===== src/rtl/can_pkg.sv =====
// Shared constants, state type and bit-timing helpers for the CAN receive front end.
package can_pkg;

    localparam logic CAN_DOMINANT  = 1'b0;
    localparam logic CAN_RECESSIVE = 1'b1;

    typedef enum logic {
        IDLE = 1'b0,
        RUN  = 1'b1
    } can_state_t;

    function automatic int calc_bit_cyc(input int clk_mhz, input int rate_kbps);
        return (clk_mhz * 1000) / rate_kbps;
    endfunction

    function automatic int calc_sample_pt(input int bit_cyc);
        return (bit_cyc * 3) / 4;
    endfunction

endpackage


===== src/rtl/sync_2ff.sv =====
// Two-flop synchroniser for a single asynchronous level; reset value is a parameter.
module sync_2ff #(
    parameter logic RST_VAL = 1'b1
) (
    input  logic clk,
    input  logic rst_n,
    input  logic d,
    output logic q
);

    logic meta_reg;
    logic q_reg;

    always_ff @(posedge clk or negedge rst_n) begin
        if (!rst_n) begin
            meta_reg <= RST_VAL;
            q_reg    <= RST_VAL;
        end else begin
            meta_reg <= d;
            q_reg    <= meta_reg;
        end
    end

    assign q = q_reg;

endmodule


===== src/rtl/can_rx_sample.sv =====
// CAN RX bit timing: synchronise the line, hard-resync on falling edges and emit one
// majority-voted bit per bit period around the 75% sample point.
module can_rx_sample
    import can_pkg::*;
#(
    parameter int clk_speed_MHz      = 100,
    parameter int can_bit_rate_Kbits = 1000
) (
    input  logic clk,
    input  logic rst_n,
    input  logic en,
    input  logic din,
    output logic dout,
    output logic dvalid
);

    localparam int BIT_CYC   = calc_bit_cyc(clk_speed_MHz, can_bit_rate_Kbits);
    localparam int SAMPLE_PT = calc_sample_pt(BIT_CYC);
    localparam int CNT_W     = $clog2(BIT_CYC);

    localparam logic [CNT_W-1:0] CNT_LAST = CNT_W'(BIT_CYC - 1);
    localparam logic [CNT_W-1:0] WIN_LO   = CNT_W'(SAMPLE_PT - 1);
    localparam logic [CNT_W-1:0] WIN_HI   = CNT_W'(SAMPLE_PT + 1);

    can_state_t       state_reg, state_next;
    logic [CNT_W-1:0] cnt_reg, cnt_next;
    logic [1:0]       smp_reg, smp_next;
    logic             din_s;
    logic             din_prev_reg;
    logic             fall;
    logic             in_window;
    logic             run_active;
    logic             vote;
    logic             dout_reg, dout_next;
    logic             dvalid_reg, dvalid_next;

    sync_2ff #(
        .RST_VAL(CAN_RECESSIVE)
    ) u_sync (
        .clk  (clk),
        .rst_n(rst_n),
        .d    (din),
        .q    (din_s)
    );

    assign fall       = (din_prev_reg == CAN_RECESSIVE) && (din_s == CAN_DOMINANT);
    assign in_window  = (cnt_reg >= WIN_LO) && (cnt_reg <= WIN_HI);
    assign run_active = (state_reg == RUN) && en;

    // The first two samples are registered; the third is taken straight from din_s
    // on the same edge that publishes the vote.
    for (genvar gi = 0; gi < 2; gi++) begin : g_smp
        localparam logic [CNT_W-1:0] SMP_AT = CNT_W'(SAMPLE_PT - 1 + gi);
        assign smp_next[gi] = (run_active && (cnt_reg == SMP_AT)) ? din_s : smp_reg[gi];
    end

    assign vote = (smp_reg[0] & smp_reg[1]) | (smp_reg[0] & din_s) | (smp_reg[1] & din_s);

    always_comb begin
        state_next  = state_reg;
        cnt_next    = cnt_reg;
        dout_next   = dout_reg;
        dvalid_next = 1'b0;
        case (state_reg)
            IDLE: begin
                cnt_next = '0;
                if (en) begin
                    state_next = RUN;
                end
            end
            RUN: begin
                if (!en) begin
                    state_next = IDLE;
                    cnt_next   = '0;
                end else begin
                    cnt_next = (cnt_reg == CNT_LAST) ? '0 : cnt_reg + 1'b1;
                    // Edges inside the sample window are treated as noise, not bit starts.
                    if (fall && !in_window) begin
                        cnt_next = '0;
                    end
                    if (cnt_reg == WIN_HI) begin
                        dout_next   = vote;
                        dvalid_next = 1'b1;
                    end
                end
            end
            default: begin
                state_next = IDLE;
                cnt_next   = '0;
            end
        endcase
    end

    always_ff @(posedge clk or negedge rst_n) begin
        if (!rst_n) begin
            state_reg    <= IDLE;
            cnt_reg      <= '0;
            smp_reg      <= {2{CAN_RECESSIVE}};
            din_prev_reg <= CAN_RECESSIVE;
            dout_reg     <= CAN_RECESSIVE;
            dvalid_reg   <= 1'b0;
        end else begin
            state_reg    <= state_next;
            cnt_reg      <= cnt_next;
            smp_reg      <= smp_next;
            din_prev_reg <= din_s;
            dout_reg     <= dout_next;
            dvalid_reg   <= dvalid_next;
        end
    end

    assign dout   = dout_reg;
    assign dvalid = dvalid_reg;

endmodule


===== config.mk =====
export PLATFORM = ihp-sg13g2
export DESIGN_NAME = can_rx_sample
export DESIGN_NICKNAME = d
export VERILOG_FILES = /design/src/rtl/can_pkg.sv /design/src/rtl/sync_2ff.sv /design/src/rtl/can_rx_sample.sv
export SDC_FILE = /design/constraint.sdc
export NUM_CORES = 1
export LEC_CHECK = 0
export BUFFER_PORTS_ARGS = -buffer_cell sg13g2_buf_2
export CAP_MARGIN = 20
export CORE_MARGIN = 18
export CORE_UTILIZATION = 30
export CTS_CLUSTER_DIAMETER = 60
export CTS_CLUSTER_SIZE = 4
export DETAILED_ROUTE_END_ITERATION = 16
export SKIP_CTS_REPAIR_TIMING = 1
export SLEW_MARGIN = 10
export SYNTH_ARGS = -nofsm -noshare
export SYNTH_HDL_FRONTEND = slang
export SYNTH_SLANG_ARGS = --single-unit

===== constraint.sdc =====
create_clock -name clk -period 1.2 [get_ports clk]
set_input_delay 0.36 -clock clk [delete_from_list [all_inputs] [get_ports clk]]
set_output_delay 0.36 -clock clk [all_outputs]
set_load 0.03 [all_outputs]

======== After elaboration in Yosys (flattened, before gate mapping) ========
Cells that the tools add are included.
cells by class
  bitwise logic cells ..................... 7
  multiplexer cells ....................... 8
  reduce and logical (&&, ||, !) cells .... 8
  equality and inequality tests ........... 4
  magnitude comparators ................... 2
  add/sub/neg operators ................... 1
operators by type and width
  operator                                                        count
  7-bit equality test (second input constant)                     4
  7-bit 2-to-1 mux                                                3
  7-bit case mux with 2 select lines                              1
  7-bit by 1-bit adder with 7-bit output (second input constant)  1
  7-bit greater-or-equal comparator (second input constant)       1
  7-bit <= comparator (second input constant)                     1
  1-bit logical AND                                               6
  1-bit 2-to-1 mux                                                4
  1-bit bitwise AND                                               3
  3-bit AND reduction                                             1
  1-bit inverter                                                  2
  1-bit bitwise OR                                                2
  1-bit zero test                                                 1
word-level totals
  word-level logic and storage cells ...... 39
  input bits .............................. 4
  register bits ........................... 15

======== Longest topological paths before layout ========
Gate-level depths: netlist of run 1.
  depth after elaboration ................. 7
  gate-level depth with buffers ........... 4

======== Modules after synthesis ========
From an unflattened synthesis of run 1, not the netlist that was laid out.
unflattened totals
  cell total of the unflattened synthesis .. 63
  area, all modules ....................... 1,215.6 um2
modules (own cells, without submodules)
  module         area each (um2)  times used  cells an instance  seq. area each (um2)
  can_rx_sample  1,103.2          1           59                 636.9
  sync_2ff       112.5            1           4                  98.0

======== Worst setup path after synthesis of run 1 ========
Ideal clock, no wire load.
  path type ............................... input port to flip-flop
  from .................................... input en
  to ...................................... register dout_reg (netlist: dout)
  setup slack ............................. 148 ps
  stages on the path ...................... 4
  required time ........................... 1,078 ps
  arrival time ............................ 930 ps
  cells stage by stage .................... nand2_1 nor4_1 nor2b_1 mux2_1
between the ends
  word-level cells in the longest chain between the ends .. 1
ends and longest elaborated chain
  element                               line                  source
  from (decl)                           can_rx_sample.sv:11   input logic en,
  3-bit AND reduction (no source line)  -
  to (signal assigned)                  can_rx_sample.sv:107  dout_reg <= dout_next;
  to (decl)                             can_rx_sample.sv:34   logic dout_reg, dout_next;
Every way passes these cells.
A chain may end at the register's enable or synchronous reset.

======== Final worst setup path of run 1 ========
  from .................................... register cnt_reg[0]
  to ...................................... register cnt_reg[6]
between the ends
  word-level cells in the longest chain between the ends .. 7
  elaborated cells on any way between the ends .. 11
  those cells by class .................... add/sub: 1; order compare: 2; eq/ne: 1; mux: 4; reduce/logical: 3
ends and longest elaborated chain
  element                                                                          line                  source
  from (decl)                                                                      can_rx_sample.sv:26   logic [CNT_W-1:0] cnt_reg, cnt_next;
  from (signal assigned)                                                           can_rx_sample.sv:104  cnt_reg <= cnt_next;
  7-bit greater-or-equal comparator / 7-bit <= comparator (equally long branches)  can_rx_sample.sv:47   assign in_window = (cnt_reg >= WIN_LO) && (cnt_reg <= WIN_HI);
  1-bit logical AND                                                                can_rx_sample.sv:47
  1-bit zero test                                                                  can_rx_sample.sv:78   if (fall && !in_window) begin
  1-bit logical AND                                                                can_rx_sample.sv:78
  7-bit 2-to-1 mux *                                                               can_rx_sample.sv:78
  7-bit 2-to-1 mux *                                                               can_rx_sample.sv:72   if (!en) begin
  7-bit case mux with 2 select lines *                                             can_rx_sample.sv:64   case (state_reg)
  named net cnt_next[6]                                                            can_rx_sample.sv:26
Mark *: on every way through the listed nets, which the timed path passes. The rest lies on a longest branch.

==> metrics.cfg, run 1 <==
[global_routing]
metal4_usage_pct = 0
gr-max-usage-layer = Metal2
metal2_layer_usage_reported_by_global_route_pct = 6.38
grt_max_degree = 9
metal3_usage_pct = 4.62
grt_antenna_before_repair = 0
grt_pass1_vias = 438
gr-usage-all-layers_pct = 2.70
grt_remaining_overflow = 0
grt_first_pass_wirelength_um = 2610

[finish]
layout_commonest_cell = dfrbpq_1
final.fill_count = 251
seq_area_um2 = 735
flip_flop_count_of_the_largest_register_all_copies_and_words_added = 7
most-common-layout-cells = 15 x dfrbpq_1, 11 x buf_2, 5 x and2_1
nNetsFinal = 80
final_layout_size_suffix_gt1_share_pct = 18.7
multi_input_gate_area_in_the_final_layout_um2 = 437
final_core_util_pct = 34.8
n_antenna_cell = 0
layout-area-overhead-vs-synth_pct = 9.95

[die]
nWellTaps = 0
fp.coreArea_um2 = 3800
fp-row-count = 16
die_area_um2 = 9870
initial_utilization_pct = 31.6
die_w_um = 99.3
die_span_y_um = 99.3
num_io_pins = 6

[setup_path]
timing.critical_path.arrival_ns = 1.10
critPathLaunchType = flop
worstSetupPathDepth = 4
worst_r2r_path_depth = 4
crit_path_top_delay_cell = dfrbpq_1
timing.reg2reg.setup_slack_ns = 0.17
r2r-end = cnt_reg[6]$_DFF_PN0_
critical_path.startpoint = cnt_reg[0]$_DFF_PN0_
critPathMaxFanout = 8
timing.critical_path.max_delay_family = simple AND/OR/NAND/NOR gates
timing.critical_path.slowest_cell_delay_ns = 0.27
critPathCaptureType = flop
cp_data_required_time_ns = 1.28
critPathKind = reg2reg
timing.critical_path.buf_inv = 0
cells_along_the_critical_path = nand4_1 -> nor3_1 -> xor2_1 -> and3_1
r2r_start = cnt_reg[0]$_DFF_PN0_
critical_path_endpoint = cnt_reg[6]$_DFF_PN0_

[yosys]
synth_xor_xnor_area_share_pct = 6.03
synth.mux.area_fraction_pct = 4.52
number_of_nets_in_the_synthesized_netlist = 65
synth_compound_area_share_pct = 2.71
post_synthesis_share_of_cell_area_spent_on_and_or_nand_and_nor_gates_pct = 23.1
syn_area_per_cell_um2 = 19.7
netlist_area_um2 = 1200
synth_comb_area_leader = simple AND/OR/NAND/NOR gates
synth.yosys.warnings = 1
yosys.cell_types.count = 21
synth_seq_cells = 15
postSynthCellCount = 61
sequential_element_share_of_the_synthesized_area_pct = 61.1

[route]
vias = 441
routedWlPerCell_um = 20.9
drt_iter0_markers = 15
detail_route.wirelength_um = 1570
vias_per_cell = 5.88
drt_pass1_iterations = 3
antenna_nets_post_route = 0
route.detailed.drc = 0

[timing]
grt_setup_unrepaired = no
finalSetupViolations = 0
timing.final.crit_share_pct = 85.5
finalCriticalPeriod_ns = 1.03
drv_slew = 0
tightest_slew_ns = 0.186
slew_headroom_pct = 92.6
final.setup.tns_ns = 0
finalHoldViolCount = 0
clock-skew-final_ns = 0.0102
number_of_max_fanout_violations_in_the_final_report = 0
timing.fmax_mhz = 974

[power]
p_clk_share_pct = 21.9
cellLeakagePower_nw = 158
max-vdd-ir-drop_v = 0.00266
sequentialPowerShare_pct = 75.8
p_switching_w = 0.000129
power_switching_share_pct = 14.3
power_density_nw_per_um2 = 680
internal_power_w = 0.000771
power.combinational.fraction_pct = 2.3
design_power_total_w = 0.000900

[clocking]
cts_buffer_depth = 2
cts_sinks = 15
cts_tree = built
cts_buffers = 5
insertion_delay_ns = 0.19
htree_num_levels = 2
root_buffer = buf_2
clkSlewWorstSetupHoldPaths_ns = 0.06

[placed_design]
numPortBuffers = 5
finalWeightedCongestion = 0.436
place_hpwl_um = 1120

[job]
drv_cap = 0

[run_status]
run_status = finished, final reports clean

[min_path]
worstHoldStart = u_sync.meta_reg$_DFF_PN1_
min_path_type = reg2reg

==> layout make-up <==
class	instances	area share [%]
repair buffers	8	5.21
multi-input cells	41	33.1
clock inverters	1	0.412
inverters	5	2.33
flip-flops and latches	15	55.6
clock buffers	5	3.43
==> cell usage after synthesis <==
library cell / instances / area [um2]
nor3_1: 2 / 18.1
nand3b_1: 1 / 12.7
nor2b_1: 4 / 36.3
inv_1: 3 / 16.3
a21oi_1: 1 / 9.07
and2_1: 5 / 45.4
dfrbpq_1: 15 / 735
and3_1: 2 / 25.4
mux2_1: 3 / 54.4
nor2b_2: 1 / 12.7
nand2b_1: 3 / 27.2
nand3_1: 1 / 9.07
nor2_1: 4 / 29.0
nand4_1: 2 / 21.8
nand2_1: 4 / 29.0
nor4_1: 1 / 10.9
xor2_1: 2 / 29.0
o21ai_1: 1 / 9.07
xnor2_1: 3 / 43.5
a221oi_1: 1 / 14.5
inv_2: 2 / 14.5
==> logic make-up after synthesis <==
logic type	Yosys count
compound gates	3
buf+inv	5
flops	15
simple gates	30
xor+xnor	5
mux	3
==> power groups by stage <==
| stage | Combinational [W] | Sequential, W | Clock (W) |
|---|---|---|---|
| 2_1_floorplan | 0.00000772 | 0.000690 | 0 |
| 3_3_place_gp | 0.0000200 | 0.000691 | 0 |
| 3_5_place_dp | 0.0000202 | 0.000691 | 0 |
| 4_1_cts | 0.0000206 | 0.000682 | 0.000202 |
| 5_1_grt | 0.0000226 | 0.000682 | 0.000223 |
| 6_report | 0.0000204 | 0.000682 | 0.000198 |
==> through the flow <==
stage / instance area [um2] / std cells / hold slack [ns] / setup WS (ns)
3_5_place_dp: 1270 / 69 / 0.186 / 0.0758
2_1_floorplan: 1200 / 61 / 0.184 / 0.148
5_1_grt: 1320 / 75 / 0.197 / 0.0638
6_report: 1320 / 75 / 0.199 / 0.174
4_1_cts: 1320 / 75 / 0.198 / 0.156
3_3_place_gp: 1270 / 69 / 0.186 / 0.0977
==> per-layer routing <==
| layer | vias to the layer above | wire, um |
|---|---|---|
| Metal2 | 194 | 845 |
| Metal1 | 243 | - |
| Metal5 | - | 0 |
| Metal3 | 4 | 716 |
| Metal4 | 0 | 6 |
==> how the worst min path moves through the flow <==
stage / to / slack, ns / depth (start not counted)
2_1_floorplan: u_sync.q$_DFF_PN1_ / 0.18 / 0
3_3_place_gp: u_sync.q$_DFF_PN1_ / 0.19 / 0
3_5_place_dp: u_sync.q$_DFF_PN1_ / 0.19 / 0
4_1_cts: u_sync.q$_DFF_PN1_ / 0.20 / 0
5_1_grt: u_sync.q$_DFF_PN1_ / 0.20 / 0
6_report: u_sync.q$_DFF_PN1_ / 0.20 / 0
Note: power is estimated with default switching activity, not from simulation.
==> run 2, diff against run 1 <==
- CORE_AREA: default -> 18 18 81 84
- CORE_MARGIN: 18 -> default
- CORE_UTILIZATION: 30 -> default
- DIE_AREA: default -> 0 0 99 102
==> run 2 against run 1 <==
Sequential share of layout area unchanged. Sequential power about the same. Register-to-register slack about the same. Sequential cell count unchanged. Via count down 1.6%. Final area unchanged. Power down 1.1%. Largest cell class unchanged. Clock power down 5%. Global-route usage down 0.27 points.
==> metrics.cfg, run 2 (synthesis gave the netlist of run 1 again) <==
[run_status]
run_status = finished, final reports clean

[power]
p_switching_w = 0.000119
sequentialPowerShare_pct = 76.7
power_switching_share_pct = 13.4
power.combinational.fraction_pct = 2.2
power_density_nw_per_um2 = 673
internal_power_w = 0.000771
max-vdd-ir-drop_v = 0.00233
cellLeakagePower_nw = 171
p_clk_share_pct = 21.1

[finish]
n_antenna_cell = 0
final.fill_count = 268
flip_flop_count_of_the_largest_register_all_copies_and_words_added = 7
fin_cells = 75
fin_area_um2 = 1320
final_layout_size_suffix_gt1_share_pct = 18.7
layout_commonest_cell = dfrbpq_1
nNetsFinal = 80
most-common-layout-cells = 15 x dfrbpq_1, 11 x buf_2, 5 x and2_1
layout-area-overhead-vs-synth_pct = 9.95

[min_path]
min_path_type = reg2reg
worstHoldStart = u_sync.meta_reg$_DFF_PN1_
hold_path_end = u_sync.q$_DFF_PN1_
worst_hold_path.num_cells = 0

[setup_path]
cells_along_the_critical_path = nand4_1 -> nor3_1 -> xor2_1 -> and3_1
r2r-end = cnt_reg[6]$_DFF_PN0_
timing.critical_path.max_delay_family = simple AND/OR/NAND/NOR gates
crit_path_top_delay_cell = dfrbpq_1
critPathKind = reg2reg
r2r_start = cnt_reg[0]$_DFF_PN0_
critPathMaxFanout = 8
cp_data_required_time_ns = 1.26
critPathCaptureType = flop
timing.critical_path.buf_inv = 0
timing.critical_path.slowest_cell_delay_ns = 0.26
timing.critical_path.arrival_ns = 1.09
timing.reg2reg.setup_slack_ns = 0.17
critPathLaunchType = flop
worstSetupPathDepth = 4
worst_r2r_path_depth = 4

[timing]
timing.final.crit_share_pct = 85.7
final.setup.tns_ns = 0
tightest_slew_ns = 0.196
finalCriticalPeriod_ns = 1.03
finalHoldViolCount = 0
clock-skew-final_ns = 0.00399
hold_slack_ns = 0.197
slew_headroom_pct = 92.2
drv_slew = 0
setup_ws_ns = 0.172
timing.fmax_mhz = 973
grt_setup_unrepaired = no
finalSetupViolations = 0
number_of_max_fanout_violations_in_the_final_report = 0

[placed_design]
post_dp_cell_area_um2 = 1270
finalWeightedCongestion = 0.459
dp_cells = 69
numPortBuffers = 5
place_hpwl_um = 1100
dp_slack_ns = 0.0708

[die]
die_span_y_um = 102
die_w_um = 99
fp.coreArea_um2 = 4010
fp-row-count = 17
initial_utilization_pct = 30.0
nWellTaps = 0
die_area_um2 = 10100
num_io_pins = 6

[route]
drt_iter0_markers = 7
drt_pass1_iterations = 2
metal3_length_um = 717
wl_metal4_um = 13
antenna_nets_post_route = 0
highest-signal-layer = Metal4
vias = 434
route.detailed.drc = 0
detail_route.wirelength.metal2_um = 754
detail_route.wirelength_um = 1490
vias_per_cell = 5.79
routedWlPerCell_um = 19.8

[clocking]
cts_tree = built
insertion_delay_ns = 0.18
cts_sinks = 15
cts_buffers = 5
clkSlewWorstSetupHoldPaths_ns = 0.05
htree_num_levels = 2
root_buffer = buf_2
cts_buffer_depth = 2

[job]
drv_cap = 0

[global_routing]
gr-usage-all-layers_pct = 2.43
grt_remaining_overflow = 0
grt_pass1_vias = 464
grt_max_degree = 9
grt_antenna_before_repair = 0
grt_first_pass_wirelength_um = 2450

-- run 2: cell counts in the layout (fill, tap and decap cells not counted) --
Identical to the previous run, type by type.
-- run 2: cell type report --
class	instances	area (um2)	area share, %
clock buffer	5	45.4	3.43
clock inverter	1	5.44	0.412
inverter	5	30.8	2.33
multi-input combinational	41	437	33.1
sequential	15	735	55.6
timing repair buffer	8	68.9	5.21
-- run 2: metal layers --
layer   GRT usage, %  vias up
Metal1             -      242
Metal2          5.12      190
Metal3          4.61        2
Metal4             0        0
Metal5             0        -
-- run 2: power groups by stage --
stage	Combinational, W	Clock [W]	Sequential [W]
3_3_place_gp	0.0000199	0	0.000691
6_report	0.0000200	0.000188	0.000683
3_5_place_dp	0.0000202	0	0.000691
2_1_floorplan	0.00000772	0	0.000690
4_1_cts	0.0000206	0.000194	0.000682
5_1_grt	0.0000222	0.000215	0.000682
-- run 2: worst max-delay path by stage --
| stage | start | to | slack, ns |
|---|---|---|---|
| global route | cnt_reg[0]$_DFF_PN0_ | cnt_reg[6]$_DFF_PN0_ | 0.07 |
| global placement | en | smp_reg[0]$_DFFE_PN1P_ | 0.1 |
| detailed placement | en | smp_reg[0]$_DFFE_PN1P_ | 0.07 |
| finish | cnt_reg[0]$_DFF_PN0_ | cnt_reg[6]$_DFF_PN0_ | 0.17 |
| CTS | cnt_reg[0]$_DFF_PN0_ | cnt_reg[6]$_DFF_PN0_ | 0.17 |
| floorplan | en | dout$_DFFE_PN1P_ | 0.15 |
-- run 2: through the flow --
| stage | utilization [%] | total power [W] |
|---|---|---|
| 2_1_floorplan | - | 0.000698 |
| 3_3_place_gp | 31.7 | 0.000711 |
| 3_5_place_dp | 31.7 | 0.000711 |
| 4_1_cts | 33.0 | 0.000897 |
| 5_1_grt | 33.0 | 0.000919 |
| 6_report | 33.0 | 0.000890 |
==> run 3, diff against run 2 <==
- PLACE_DENSITY: default -> 0.52
==> run 3 against run 2 <==
Clock skew decreased by 0.00096 ns. Wire length up 6.8%. Clock-buffer cell count did not move. Sequential power barely moved. Highest routed layer is now Metal3. Die area is the same. Non-clock buffer count up 1.
==> metrics.cfg, run 3 (synthesis gave the netlist of run 1 again) <==
[power]
max-vdd-ir-drop_v = 0.00300
power_density_nw_per_um2 = 675
cellLeakagePower_nw = 169

[min_path]
min_path_type = reg2reg

[route]
vias_per_cell = 5.76
vias = 438
antenna_nets_post_route = 0
route.detailed.drc = 0
detail_route.wirelength_um = 1590
routedWlPerCell_um = 20.9
drt_iter0_markers = 19
drt_pass1_iterations = 3

[clocking]
cts_buffer_depth = 2
cts_sinks = 15
htree_num_levels = 2
root_buffer = buf_2
cts_buffers = 5
cts_tree = built
insertion_delay_ns = 0.18
clkSlewWorstSetupHoldPaths_ns = 0.05

[finish]
layout-area-overhead-vs-synth_pct = 10.6
final_layout_size_suffix_gt1_share_pct = 18.4
nNetsFinal = 81
most-common-layout-cells = 15 x dfrbpq_1, 11 x buf_2, 5 x and2_1
n_antenna_cell = 0
layout_commonest_cell = dfrbpq_1
final_core_util_pct = 33.2
final.fill_count = 275
flip_flop_count_of_the_largest_register_all_copies_and_words_added = 7
fin_cells = 76

[die]
initial_utilization_pct = 30.0
fp-row-count = 17
fp.coreArea_um2 = 4010
die_w_um = 99
nWellTaps = 0
num_io_pins = 6
die_area_um2 = 10100
die_span_y_um = 102

[global_routing]
grt_pass1_vias = 481
grt_first_pass_wirelength_um = 2640
gr-usage-all-layers_pct = 2.60
grt_remaining_overflow = 0
grt_max_degree = 9
grt_antenna_before_repair = 0

[placed_design]
finalWeightedCongestion = 0.460
dp_cells = 70
place_hpwl_um = 1130
numPortBuffers = 5

[timing]
timing.fmax_mhz = 982
final.setup.tns_ns = 0
finalSetupViolations = 0
grt_setup_unrepaired = no
slew_headroom_pct = 92.6
tightest_slew_ns = 0.186
finalCriticalPeriod_ns = 1.02
timing.final.crit_share_pct = 84.9
drv_slew = 0
clock-skew-final_ns = 0.00303
number_of_max_fanout_violations_in_the_final_report = 0
finalHoldViolCount = 0

[setup_path]
critPathCaptureType = flop
timing.critical_path.arrival_ns = 1.08
critPathMaxFanout = 7
cp_data_required_time_ns = 1.26
critPathLaunchType = flop
critPathKind = reg2reg

[run_status]
run_status = finished, final reports clean

[job]
drv_cap = 0

==> run 3: cell types whose count changed in the layout (fill, tap and decap cells not counted), sizes merged <==
cell / delta
buf: +1
==> run 3: final cells by class <==
cell class	count	area (um2)	area share, %
Clock buffer	5	45.4	3.41
Clock inverter	1	5.44	0.409
Inverter	5	30.8	2.32
Multi-Input combinational cell	41	437	32.9
Sequential cell	15	735	55.3
Timing Repair Buffer	9	76.2	5.73
==> run 3: critical path: stages, from the launching register on <==
cell and delay, ns:
dfrbpq_1 0.23, nor2b_2 0.16, nor2b_1 0.05, a221oi_1 0.13, buf_1 0.18, and3_1 0.15
==> run 3: through the flow <==
stage	setup slack (ns)	total power [W]	cell area (um2)	hold WS [ns]
floorplan	0.148	0.000698	1200	0.184
global placement	0.0877	0.000713	1280	0.186
detailed placement	0.0474	0.000713	1280	0.186
CTS	0.187	0.000902	1330	0.198
global route	0.0919	0.000927	1330	0.205
finish	0.181	0.000897	1330	0.198
==> run 3: final timing paths <==
check | from | endpoint | slack [ns] | cells past startpoint
max | cnt_reg[1]$_DFF_PN0_ | cnt_reg[5]$_DFF_PN0_ | 0.18 | 5
min | u_sync.meta_reg$_DFF_PN1_ | u_sync.q$_DFF_PN1_ | 0.20 | 0
max reg2reg | cnt_reg[1]$_DFF_PN0_ | cnt_reg[5]$_DFF_PN0_ | 0.18 | 5
min reg2reg | u_sync.meta_reg$_DFF_PN1_ | u_sync.q$_DFF_PN1_ | 0.20 | 0
max in group asynchronous | rst_n | cnt_reg[6]$_DFF_PN0_ | 0.59 | 2
min in group asynchronous | rst_n | cnt_reg[0]$_DFF_PN0_ | 0.37 | 1
==> run 3: report_power, final <==
group / switching, W / internal, W
Sequential: 0.00000430 / 0.000678
Clock: 0.000109 / 0.0000846
Combinational: 0.0000122 / 0.00000901
==> run 3: layer usage <==
| metal | share of wire [%] | GRT usage, % | up-vias | wire (um) |
|---|---|---|---|---|
| Metal4 | 0 | 0 | 0 | 0 |
| Metal1 | - | - | 242 | - |
| Metal3 | 50 | 4.61 | 0 | 789 |
| Metal2 | 50 | 5.88 | 196 | 796 |
| Metal5 | 0 | 0 | - | 0 |
